### src/rtl/move_mask_seq_pkg.sv
// Shared types for the checkers move-mask sequencer: direction codes,
// sequencer states and the board neighbour lookup.
package move_mask_seq_pkg;

   localparam int BOARD_W = 32;

   typedef enum logic [1:0] {
      DIR_UR = 2'd0,
      DIR_UL = 2'd1,
      DIR_DR = 2'd2,
      DIR_DL = 2'd3
   } dir_e;

   typedef enum logic [2:0] {
      S_IDLE,
      S_SHIFT1,
      S_SHIFT2,
      S_EMIT,
      S_DONE
   } state_e;

   typedef struct packed {
      logic       ok;
      logic [4:0] idx;
   } nbr_t;

   // Neighbour of square s in direction d; ok=0 when it falls off the board.
   function automatic nbr_t nbr_of(input logic [1:0] d, input int s);
      nbr_t nb;
      int   r, c, n;
      logic ok;
      r  = s / 4;
      c  = s % 4;
      ok = 1'b1;
      n  = 0;
      unique case (d)
         DIR_UR: begin
            if (r == 0) ok = 1'b0;
            else if (r % 2 == 0) n = s - 4;
            else if (c == 3) ok = 1'b0;
            else n = s - 3;
         end
         DIR_UL: begin
            if (r == 0) ok = 1'b0;
            else if (r % 2 == 1) n = s - 4;
            else if (c == 0) ok = 1'b0;
            else n = s - 5;
         end
         DIR_DR: begin
            if (r == 7) ok = 1'b0;
            else if (r % 2 == 0) n = s + 4;
            else if (c == 3) ok = 1'b0;
            else n = s + 5;
         end
         default: begin
            if (r == 7) ok = 1'b0;
            else if (r % 2 == 1) n = s + 4;
            else if (c == 0) ok = 1'b0;
            else n = s + 3;
         end
      endcase
      nb.ok  = ok;
      nb.idx = ok ? n[4:0] : 5'd0;
      return nb;
   endfunction

endpackage

### src/rtl/move_mask_seq_board_shift.sv
// Direction-selectable board shift: y[s] = x[nbr_dir(s)], or 1 where the
// neighbour is off the board. Lanes share one direction select.
module board_shift
   import move_mask_seq_pkg::*;
#(
   parameter int LANES = 1
) (
   input  logic [1:0]                        dir_i,
   input  logic [LANES-1:0][BOARD_W-1:0]     x_i,
   output logic [LANES-1:0][BOARD_W-1:0]     y_o
);

   nbr_t nb;

   always_comb begin
      y_o = '0;
      nb  = '0;
      for (int l = 0; l < LANES; l++) begin
         for (int s = 0; s < BOARD_W; s++) begin
            nb = nbr_of(dir_i, s);
            y_o[l][s] = nb.ok ? x_i[l][nb.idx] : 1'b1;
         end
      end
   end

endmodule

### src/rtl/move_mask_seq.sv
// Per-direction simple-move / jump mask sequencer for one checkers side.
// Jump masks and the SHIFT2 pass exist only with MOVE_MASK_JUMP_EN defined.
module move_mask_seq
   import move_mask_seq_pkg::*;
(
   input  logic               clock,
   input  logic               reset,
   input  logic               start,
   input  logic               side,
   input  logic [BOARD_W-1:0] own,
   input  logic [BOARD_W-1:0] opp,
   input  logic [BOARD_W-1:0] kings,
   output logic               busy,
   output logic               out_valid,
   input  logic               out_ready,
   output logic [1:0]         out_dir,
   output logic [BOARD_W-1:0] out_move,
   output logic [BOARD_W-1:0] out_jump,
   output logic               done,
   output logic               any_jump
);

`ifdef MOVE_MASK_JUMP_EN
   localparam int LANES = 2;
`else
   localparam int LANES = 1;
`endif

   state_e             state_q;
   logic [1:0]         dir_q;
   logic               side_q;
   logic [BOARD_W-1:0] own_q, opp_q, kings_q;
   logic [BOARD_W-1:0] move_q;
   logic               busy_q, valid_q, done_q;

   logic [LANES-1:0][BOARD_W-1:0] sh_x, sh_y;
   logic [BOARD_W-1:0] movers, move_d;

   // Men step only toward the opponent; kings may use all four directions.
   assign movers = (dir_q[1] == side_q) ? own_q : (own_q & kings_q);
   assign move_d = movers & ~sh_y[0];

`ifdef MOVE_MASK_JUMP_EN
   logic [BOARD_W-1:0] nocc_q, nopp_q, jump_q, jump_d;
   logic               any_q;

   // SHIFT2 reuses lane 0 to look two squares out along the diagonal.
   assign sh_x[0] = (state_q == S_SHIFT2) ? nocc_q : (own_q | opp_q);
   assign sh_x[1] = opp_q;
   assign jump_d  = movers & nopp_q & ~sh_y[0];
   assign out_jump = jump_q;
   assign any_jump = any_q;
`else
   assign sh_x[0]  = own_q | opp_q;
   assign out_jump = '0;
   assign any_jump = 1'b0;
`endif

   board_shift #(.LANES(LANES)) u_shift (
      .dir_i (dir_q),
      .x_i   (sh_x),
      .y_o   (sh_y)
   );

   always_ff @(posedge clock or posedge reset) begin
      if (reset) begin
         state_q <= S_IDLE;
         dir_q   <= 2'd0;
         side_q  <= 1'b0;
         own_q   <= '0;
         opp_q   <= '0;
         kings_q <= '0;
         move_q  <= '0;
         busy_q  <= 1'b0;
         valid_q <= 1'b0;
         done_q  <= 1'b0;
`ifdef MOVE_MASK_JUMP_EN
         nocc_q  <= '0;
         nopp_q  <= '0;
         jump_q  <= '0;
         any_q   <= 1'b0;
`endif
      end else begin
         done_q <= 1'b0;
         unique case (state_q)
            S_IDLE: begin
               if (start) begin
                  own_q   <= own;
                  opp_q   <= opp;
                  kings_q <= kings;
                  side_q  <= side;
                  dir_q   <= 2'd0;
                  busy_q  <= 1'b1;
`ifdef MOVE_MASK_JUMP_EN
                  any_q   <= 1'b0;
`endif
                  state_q <= S_SHIFT1;
               end
            end
            S_SHIFT1: begin
               move_q  <= move_d;
`ifdef MOVE_MASK_JUMP_EN
               nocc_q  <= sh_y[0];
               nopp_q  <= sh_y[1];
               state_q <= S_SHIFT2;
`else
               valid_q <= 1'b1;
               state_q <= S_EMIT;
`endif
            end
`ifdef MOVE_MASK_JUMP_EN
            S_SHIFT2: begin
               jump_q  <= jump_d;
               any_q   <= any_q | (|jump_d);
               valid_q <= 1'b1;
               state_q <= S_EMIT;
            end
`endif
            S_EMIT: begin
               if (out_ready) begin
                  valid_q <= 1'b0;
                  dir_q   <= dir_q + 2'd1;
                  if (dir_q == DIR_DL) begin
                     done_q  <= 1'b1;
                     busy_q  <= 1'b0;
                     state_q <= S_DONE;
                  end else begin
                     state_q <= S_SHIFT1;
                  end
               end
            end
            S_DONE:  state_q <= S_IDLE;
            default: state_q <= S_IDLE;
         endcase
      end
   end

   assign busy      = busy_q;
   assign out_valid = valid_q;
   assign out_dir   = dir_q;
   assign out_move  = move_q;
   assign done      = done_q;

endmodule

### config.mk
export PLATFORM = ihp-sg13g2
export DESIGN_NAME = move_mask_seq
export DESIGN_NICKNAME = d
export VERILOG_FILES = /design/src/rtl/move_mask_seq_pkg.sv /design/src/rtl/move_mask_seq_board_shift.sv /design/src/rtl/move_mask_seq.sv
export SDC_FILE = /design/constraint.sdc
export NUM_CORES = 1
export LEC_CHECK = 0
export BUFFER_PORTS_ARGS = -buffer_cell sg13g2_buf_1
export CORE_ASPECT_RATIO = 1.2
export CORE_MARGIN = 18
export CORE_UTILIZATION = 58
export DETAILED_ROUTE_END_ITERATION = 8
export GPL_ROUTABILITY_DRIVEN = 1
export GPL_TIMING_DRIVEN = 0
export PLACE_DENSITY = 0.85
export SETUP_SLACK_MARGIN = 0.02
export SYNTH_ARGS = -nofsm -noshare
export SYNTH_HDL_FRONTEND = slang
export SYNTH_SLANG_ARGS = --single-unit
### constraint.sdc
create_clock -name clock -period 6.54 [get_ports clock]
set_input_delay 1.308 -clock clock [delete_from_list [all_inputs] [get_ports clock]]
set_output_delay 1.308 -clock clock [all_outputs]
set_load 0.005 [all_outputs]
==> metrics.md, run 1 <==
| Metric | Value |
|---|---|
| Status | `complete, but fails checks` |
| Failing checks | `fanout limit` |
| Layout fillers | `approximately 800` |
| Pwr Density | `about 260 nW/um2` |
| Max-fanout violation count | `1` |
| Crit share post-route | `around a third` |
| Die ar. | `~32000 um2` |
| Largest stage delay, worst path | `roughly 0.27 ns` |
| Post-cts resize count | `0` |
| Mean Syn Cell Area | `roughly 20 um2` |
| Largest net degree at the start of global routing | `17` |
| Starting Density | `slightly below 60%` |
| Die W | `approximately 170 um` |
| Max Cap Viol | `0` |
| Antenna cells | `0` |
| Hold EP | `state_q[0]$_DFFE_PP0P_` |
| Slew Viols, Final | `0` |
| CORE AREA | `approximately 20000 um2` |
| Hold buffers post-CTS | `0` |
| Worst Hold Launch | `state_q[2]$_DFFE_PP0P_` |
| Synth top cells by count | `dfrbpq_1, mux2_1, o21ai_1` |
| Flop2flop setup slack | `4.74 ns` |
| YS warnings | `1` |
| Fin util | `between 70% and 80%` |
| Worst reg-to-reg path cell count | `8` |
| Layout Area Growth over Synthesis | `26.9%` |
| Initial antenna violation count | `0` |
| Worst Path Required | `6.79 ns` |
| Cell count after synthesis | `~590` |
| Clock transition at path regs | `0.02 ns` |
| Critical path's most frequent cell | `buf_1` |
| Setup TNS | `0 ns` |
| Worst Tran Pin Value | `approximately 0.49 ns` |
| Synth Cell Area | `around 12000 um2` |
| TritonRoute pass-1 iters | `5` |
| Leak Pwr | `between 400 and 500 nW` |
| First-pass GRT wire length | `between 40000 and 50000 um` |
| Maximum vdd drop | `2.12 mV` |
| Hold Crit Class | `reg -> reg` |
| Vias per inst | `~6.7` |
| Clock tree from TritonCTS | `built` |
| Buffer depth of the longest clock path | `3` |
| Tmin final | `2.21 ns` |
| Clk_skew | `between 0.006 and 0.007 ns` |
| Antenna Nets Post-Route | `0` |
| Skew-Pair Late Insertion Delay | `0.37 ns` |
| Worst path slowest cell | `buf_1` |
| GR Overflow Total | `0` |
| Total routed wirelength | `about 32000 um` |
| Top_reg_cell synth | `dfrbpq_1` |
| Final hold vios | `0` |
| CTS sink cnt | `~140` |
| Yosys top cell area share | `57.1%` |
| Seq cells post-synth | `approximately 140` |
| Number of global-route vias before repair | `between 5000 and 6000` |
| H-Tree Depth | `5` |
| Crit Path Max Fanout | `8` |
| Final RePlAce weighted congestion | `between 0.6 and 0.7` |
| Total Nets Final | `a little under 1000` |
| CTS Buf Count | `a little under 50` |
| WL/cell | `roughly 36 um` |
| Critical Path Start | `start` |
| Synth top area cells | `dfrbpq_1, mux2_1, o21ai_1, buf_1, nand2_1` |
| Crit path cell chain | `buf_1 -> nand2b_1 -> or3_1 -> buf_4 -> buf_1 -> buf_4 -> buf_1 -> mux2_1` |
| RR Endpoint | `out_move[18]$_DFFE_PP0P_` |
| Floorplan row count | `41` |
| Initial DRC count | `between 500 and 600` |
| RR Startpoint | `side_q$_DFFE_PP0P_` |
| Yosys top cell by area | `dfrbpq_1` |
| Placed Area | `~13000 um2` |
| Max Fclk | `452 MHz` |
| Post-synthesis sequential area ratio | `57.1%` |
| Crit path DAT | `roughly 2.5 ns` |
| Drt drc | `0` |
| Crit end category | `register` |
| Most frequent cell after synthesis | `dfrbpq_1` |
| Share of layout cells above drive strength 1 | `under 10%` |
| DPL Wire Length | `23800 um` |
| GRT Util Overall | `between 10% and 20%` |
| Root Driver | `buf_8` |
| RSZ-0062 raised after global routing | `false` |
| Port bufs | `roughly 140` |
| Io pins | `171` |
| Tapcell Cnt | `0` |
| Final setup viols | `0` |
| Post-CTS Setup Bufs | `0` |
| Vias | `around 5800` |
| Die height | `192 um` |
| Unique masters post-synth | `26` |
| Routed wl Metal3 | `around 13000 um` |
| Final design area excluding fillers | `14900 um2` |
| Critical path class | `in -> reg` |
| Metal4 routed WL | `3230 um` |
| Metal2 WL | `around 16000 um` |
| Slew margin rel. | `80.6%` |
| Hold depth | `1` |
| Worst setup SP type | `input port` |
## critical path: cells and delay by family
family,cells,cell delay (ns)
mux,1,0.23
buf+inv,5,0.80
simple gates,2,0.12
## layout by cell type (no fill, tap or decap)
cell      synthesis  final
or2_1            23     23
tielo             1     33
nand3_1          24     24
buf_4            12     12
a21oi_1          15     15
o21ai_1          74     74
nor2_1           16     16
buf_8             2     35
inv_1             8     17
dfrbpq_1        137    137
buf_2             8      8
nor4_1            5      5
buf_16            1     17
xnor2_1           1      1
buf_1            51    241
and2_1            1      1
a22oi_1           6      6
nand2_1          36     36
a21o_1           10     10
nand4_1          16     16
nor3_1           10     10
mux2_1           99     99
nor2b_1          11     11
nand2b_1         23     23
nor4_2            1      1
or3_1             1      1
## sequential cells by signal, indices dropped and copies added (netlist names)
signal,flops
out_valid,1
opp_q,32
out_dir,2
own_q,32
side_q,1
state_q,3
out_move,32
kings_q,32
done,1
busy,1
## cell type report
type,instances,area [um2],share of cell area (%)
inverter,8,43.5,0.292
timing repair buffer,190,1380,9.24
clock inverter,9,49.0,0.328
multi-input combinational,372,4290,28.7
clock buffer,49,1500,10.1
sequential,137,6710,45.0
buffer,74,709,4.75
tie,33,240,1.61
## cell families after synthesis
kind of cell              Yosys count  share of synthesized area, %
muxes                              99                          15.3
DFF                               137                          57.1
other                               1                        0.0617
and+or+nand+nor                   167                          12.5
xor gates and xnor gates            1                         0.123
buffers and inverters              82                          6.40
AOI/OAI and AO/OA                 105                          8.50
## metrics by stage
step,instances,power [mW],setup WS [ns],hold slack (ns)
floorplan,624,2.46,2.68,0.247
global placement,761,2.75,1.93,0.257
detailed placement,814,2.84,3.98,0.276
CTS,872,3.90,4.35,0.281
global route,872,4.07,4.29,0.298
finish,872,3.93,4.33,0.281
## layer usage
layer   track usage [%]  part of all wire [%]
Metal4             1.88                    10
Metal2             36.0                    49
Metal3             18.6                    40
Metal5                0                  0.18
## how the worst max path moves through the flow
stage / slack (ns) / to
global placement: 1.93 / own_q[13]$_DFFE_PP0P_
floorplan: 2.68 / busy$_DFFE_PP0P_
detailed placement: 3.98 / own_q[25]$_DFFE_PP0P_
finish: 4.33 / own_q[18]$_DFFE_PP0P_
CTS: 4.35 / own_q[25]$_DFFE_PP0P_
global route: 4.29 / kings_q[2]$_DFFE_PP0P_
## power by group
group	switching, mW	internal, mW	total (mW)
sequential	0.195	1.65	1.85
clock	0.312	0.728	1.04
combinational	0.562	0.481	1.04
Power figures use the tool's default switching activity.
==> run 2: changes to the inputs <==
--- a/config.mk
+++ b/config.mk
@@ -8,11 +8,11 @@
 export BUFFER_PORTS_ARGS = -buffer_cell sg13g2_buf_1
 export CORE_ASPECT_RATIO = 1.2
 export CORE_MARGIN = 18
-export CORE_UTILIZATION = 58
+export CORE_UTILIZATION = 54
 export DETAILED_ROUTE_END_ITERATION = 8
 export GPL_ROUTABILITY_DRIVEN = 1
 export GPL_TIMING_DRIVEN = 0
-export PLACE_DENSITY = 0.85
+export PLACE_DENSITY = 0.8
 export SETUP_SLACK_MARGIN = 0.02
 export SYNTH_ARGS = -nofsm -noshare
 export SYNTH_HDL_FRONTEND = slang
==> constraint.sdc (replaced) <==
create_clock -name clock -period 2.25 [get_ports clock]
set_input_delay 0.45 -clock clock [delete_from_list [all_inputs] [get_ports clock]]
set_output_delay 0.45 -clock clock [all_outputs]
set_load 0.005 [all_outputs]
==> run 2 against run 1 <==
Compared with the run above: the run still ends with fanout limit unresolved; largest power group unchanged; non-clock buffer count up 2; sequential share of layout area barely moved; power rose to 2.9 times the previous value; final cell count is 0.23% higher.
==> metrics.md, run 2 (synthesis gave the netlist of run 1 again) <==
| Metric | Value |
|---|---|
| GR Overflow Total | `0 (unchanged)` |
| Total routed wirelength | `30600 um (-2.7%)` |
| Antenna cells | `0 (unchanged)` |
| Drt drc | `0 (unchanged)` |
| Worst Path Required | `2.48 ns (-4.31 ns)` |
| Max-fanout violation count | `1 (unchanged)` |
| Status | `complete, but fails checks` |
| Buffer depth of the longest clock path | `3 (unchanged)` |
| Root Driver | `buf_8` |
| Antenna Nets Post-Route | `0 (unchanged)` |
| Clock transition at path regs | `0.03 ns (about the same)` |
| Clk_skew | `0.0126 ns (+0.00573 ns)` |
| Finished Layout Cells | `874 (+0.23%)` |
| Max Cap Viol | `0 (unchanged)` |
| Final WS setup | `0.401 ns (-3.93 ns)` |
| Crit Path Max Fanout | `8 (unchanged)` |
| Post-CTS Setup Bufs | `0 (unchanged)` |
| Initial DRC count | `538 (+2.3%)` |
| Final setup viols | `0 (unchanged)` |
| Floorplan row count | `42 (+2.4%)` |
| Vias | `5733 (-1.5%)` |
| Worst Tran Pin Value | `0.536 ns (+0.0489 ns)` |
| Slew margin rel. | `78.6% (-1.9 points)` |
| Most frequent cells in the layout | `buf_1, dfrbpq_1, mux2_1, o21ai_1, nand2_1` |
| Critical Path Start | `side_q$_DFFE_PP0P_` |
| First-pass GRT wire length | `45100 um (-2.7%)` |
| Tmin final | `1.85 ns` |
| RR Startpoint | `side_q$_DFFE_PP0P_` |
| CORE AREA | `21300 um2 (+6.2%)` |
| RSZ-0062 raised after global routing | `false` |
| Tapcell Cnt | `0 (unchanged)` |
| DP Worst Slack | `0.430 ns (-3.55 ns)` |
| Number of global-route vias before repair | `5752 (-0.21%)` |
| Critical Path Sink | `out_move[6]$_DFFE_PP0P_` |
| Starting Density | `55.1% (-3.4 points)` |
| Vias per inst | `6.56 (-1.8%)` |
| Failing checks | `fanout limit` |
| Maximum vdd drop | `6.88 mV (+230%)` |
| Io pins | `171 (unchanged)` |
| Clock tree from TritonCTS | `built` |
| Initial antenna violation count | `0 (unchanged)` |
| Die W | `171 um (+2.8%)` |
| Crit path DAT | `2.07 ns (-0.39 ns)` |
| Skew-Pair Late Insertion Delay | `0.37 ns (about the same)` |
| Layout fillers | `938 (+20%)` |
| Crit share post-route | `just over 80%` |
| Final RePlAce weighted congestion | `0.550 (-12%)` |
| Flop2flop setup slack | `0.40 ns (-4.34 ns)` |
| Hold buffers post-CTS | `0 (unchanged)` |
| CTS sink cnt | `137 (unchanged)` |
| Slew Viols, Final | `0 (unchanged)` |
| GRT Util Overall | `12.3% (-1.2 points)` |
| Total Nets Final | `968 (+0.21%)` |
| Post-placement cell count | `816 (+0.25%)` |
| Worst reg-to-reg path cell count | `8 (unchanged)` |
| Die height | `198 um (+3.0%)` |
| TritonRoute pass-1 iters | `5 (unchanged)` |
| Commonest non-fill, non-tap cell in the layout | `buf_1` |
| Critical path class | `reg -> reg` |
| Port bufs | `137 (unchanged)` |
| WL/cell | `35.1 um (-3.0%)` |
| Share of layout cells above drive strength 1 | `8.47% (+0.095 points)` |
| H-Tree Depth | `5 (unchanged)` |
| Die ar. | `33700 um2 (+5.9%)` |
| Post-cts resize count | `0 (unchanged)` |
| Leak Pwr | `518 nW (+14%)` |
| CTS Buf Count | `49 (unchanged)` |
| Hold Crit Class | `in -> reg` |
| Max Fclk | `about 540 MHz` |
| Final hold vios | `0 (unchanged)` |
| RR Endpoint | `out_move[6]$_DFFE_PP0P_` |
| Crit end category | `register` |
| DPL Wire Length | `23800 um (about the same)` |
| Power Total | `11.4 mW (+190%)` |
| Layout Area Growth over Synthesis | `27.1%` |
| Pwr Density | `760 nW/um2 (+190%)` |
| Worst setup SP type | `register` |
| Largest net degree at the start of global routing | `17 (unchanged)` |
[run 2: stage by stage]
step	area (um2)	hold slack, ns	TNS, ns	utilization [%]
floorplan	12000	0.247	0	-
global placement	13000	0.256	-7.39	60.9
detailed placement	13400	0.268	0	62.7
CTS	14900	0.252	0	70.0
global route	14900	0.235	0	70.0
finish	14900	0.268	0	70.0
[run 2: worst max-delay path, cell delays in order (launching register included)]
cell,delay (ns)
dfrbpq_1,0.22
buf_16,0.09
buf_1,0.15
xnor2_1,0.47
buf_8,0.20
buf_1,0.24
or2_1,0.13
nand3_1,0.09
o21ai_1,0.11
[run 2: where the power goes]
group          switching, mW  total, mW  internal [mW]
Combinational           1.59       2.99           1.40
Sequential             0.559       5.36           4.80
Clock                  0.887       3.00           2.12
[run 2: per-layer routing]
layer   global-route usage (%)  vias up  wire length [um]
Metal1                       -     2680                 -
Metal4                    1.33        6              2530
Metal3                    17.8      345             12800
Metal5                       0        -                23
Metal2                    31.7     2702             15300
[run 2: how the worst min path moves through the flow]
| stage | start | to | depth (start not counted) |
|---|---|---|---|
| floorplan | state_q[2]$_DFFE_PP0P_ | state_q[0]$_DFFE_PP0P_ | 1 |
| global placement | state_q[2]$_DFFE_PP0P_ | state_q[0]$_DFFE_PP0P_ | 1 |
| detailed placement | state_q[2]$_DFFE_PP0P_ | state_q[0]$_DFFE_PP0P_ | 1 |
| CTS | kings[17] | kings_q[17]$_DFFE_PP0P_ | 2 |
| global route | own[23] | own_q[23]$_DFFE_PP0P_ | 2 |
| finish | kings[17] | kings_q[17]$_DFFE_PP0P_ | 2 |
[run 2: layout make-up]
| cell class | instances | area, um2 | share of cell area, % |
|---|---|---|---|
| Multi-Input combinational cell | 372 | 4290 | 28.7 |
| Clock buffer | 49 | 1500 | 10.1 |
| Clock inverter | 9 | 49.0 | 0.328 |
| Buffer | 74 | 709 | 4.75 |
| Inverter | 8 | 45.4 | 0.304 |
| Sequential cell | 137 | 6710 | 44.9 |
| Tie cell | 33 | 240 | 1.60 |
| Timing Repair Buffer | 192 | 1390 | 9.33 |
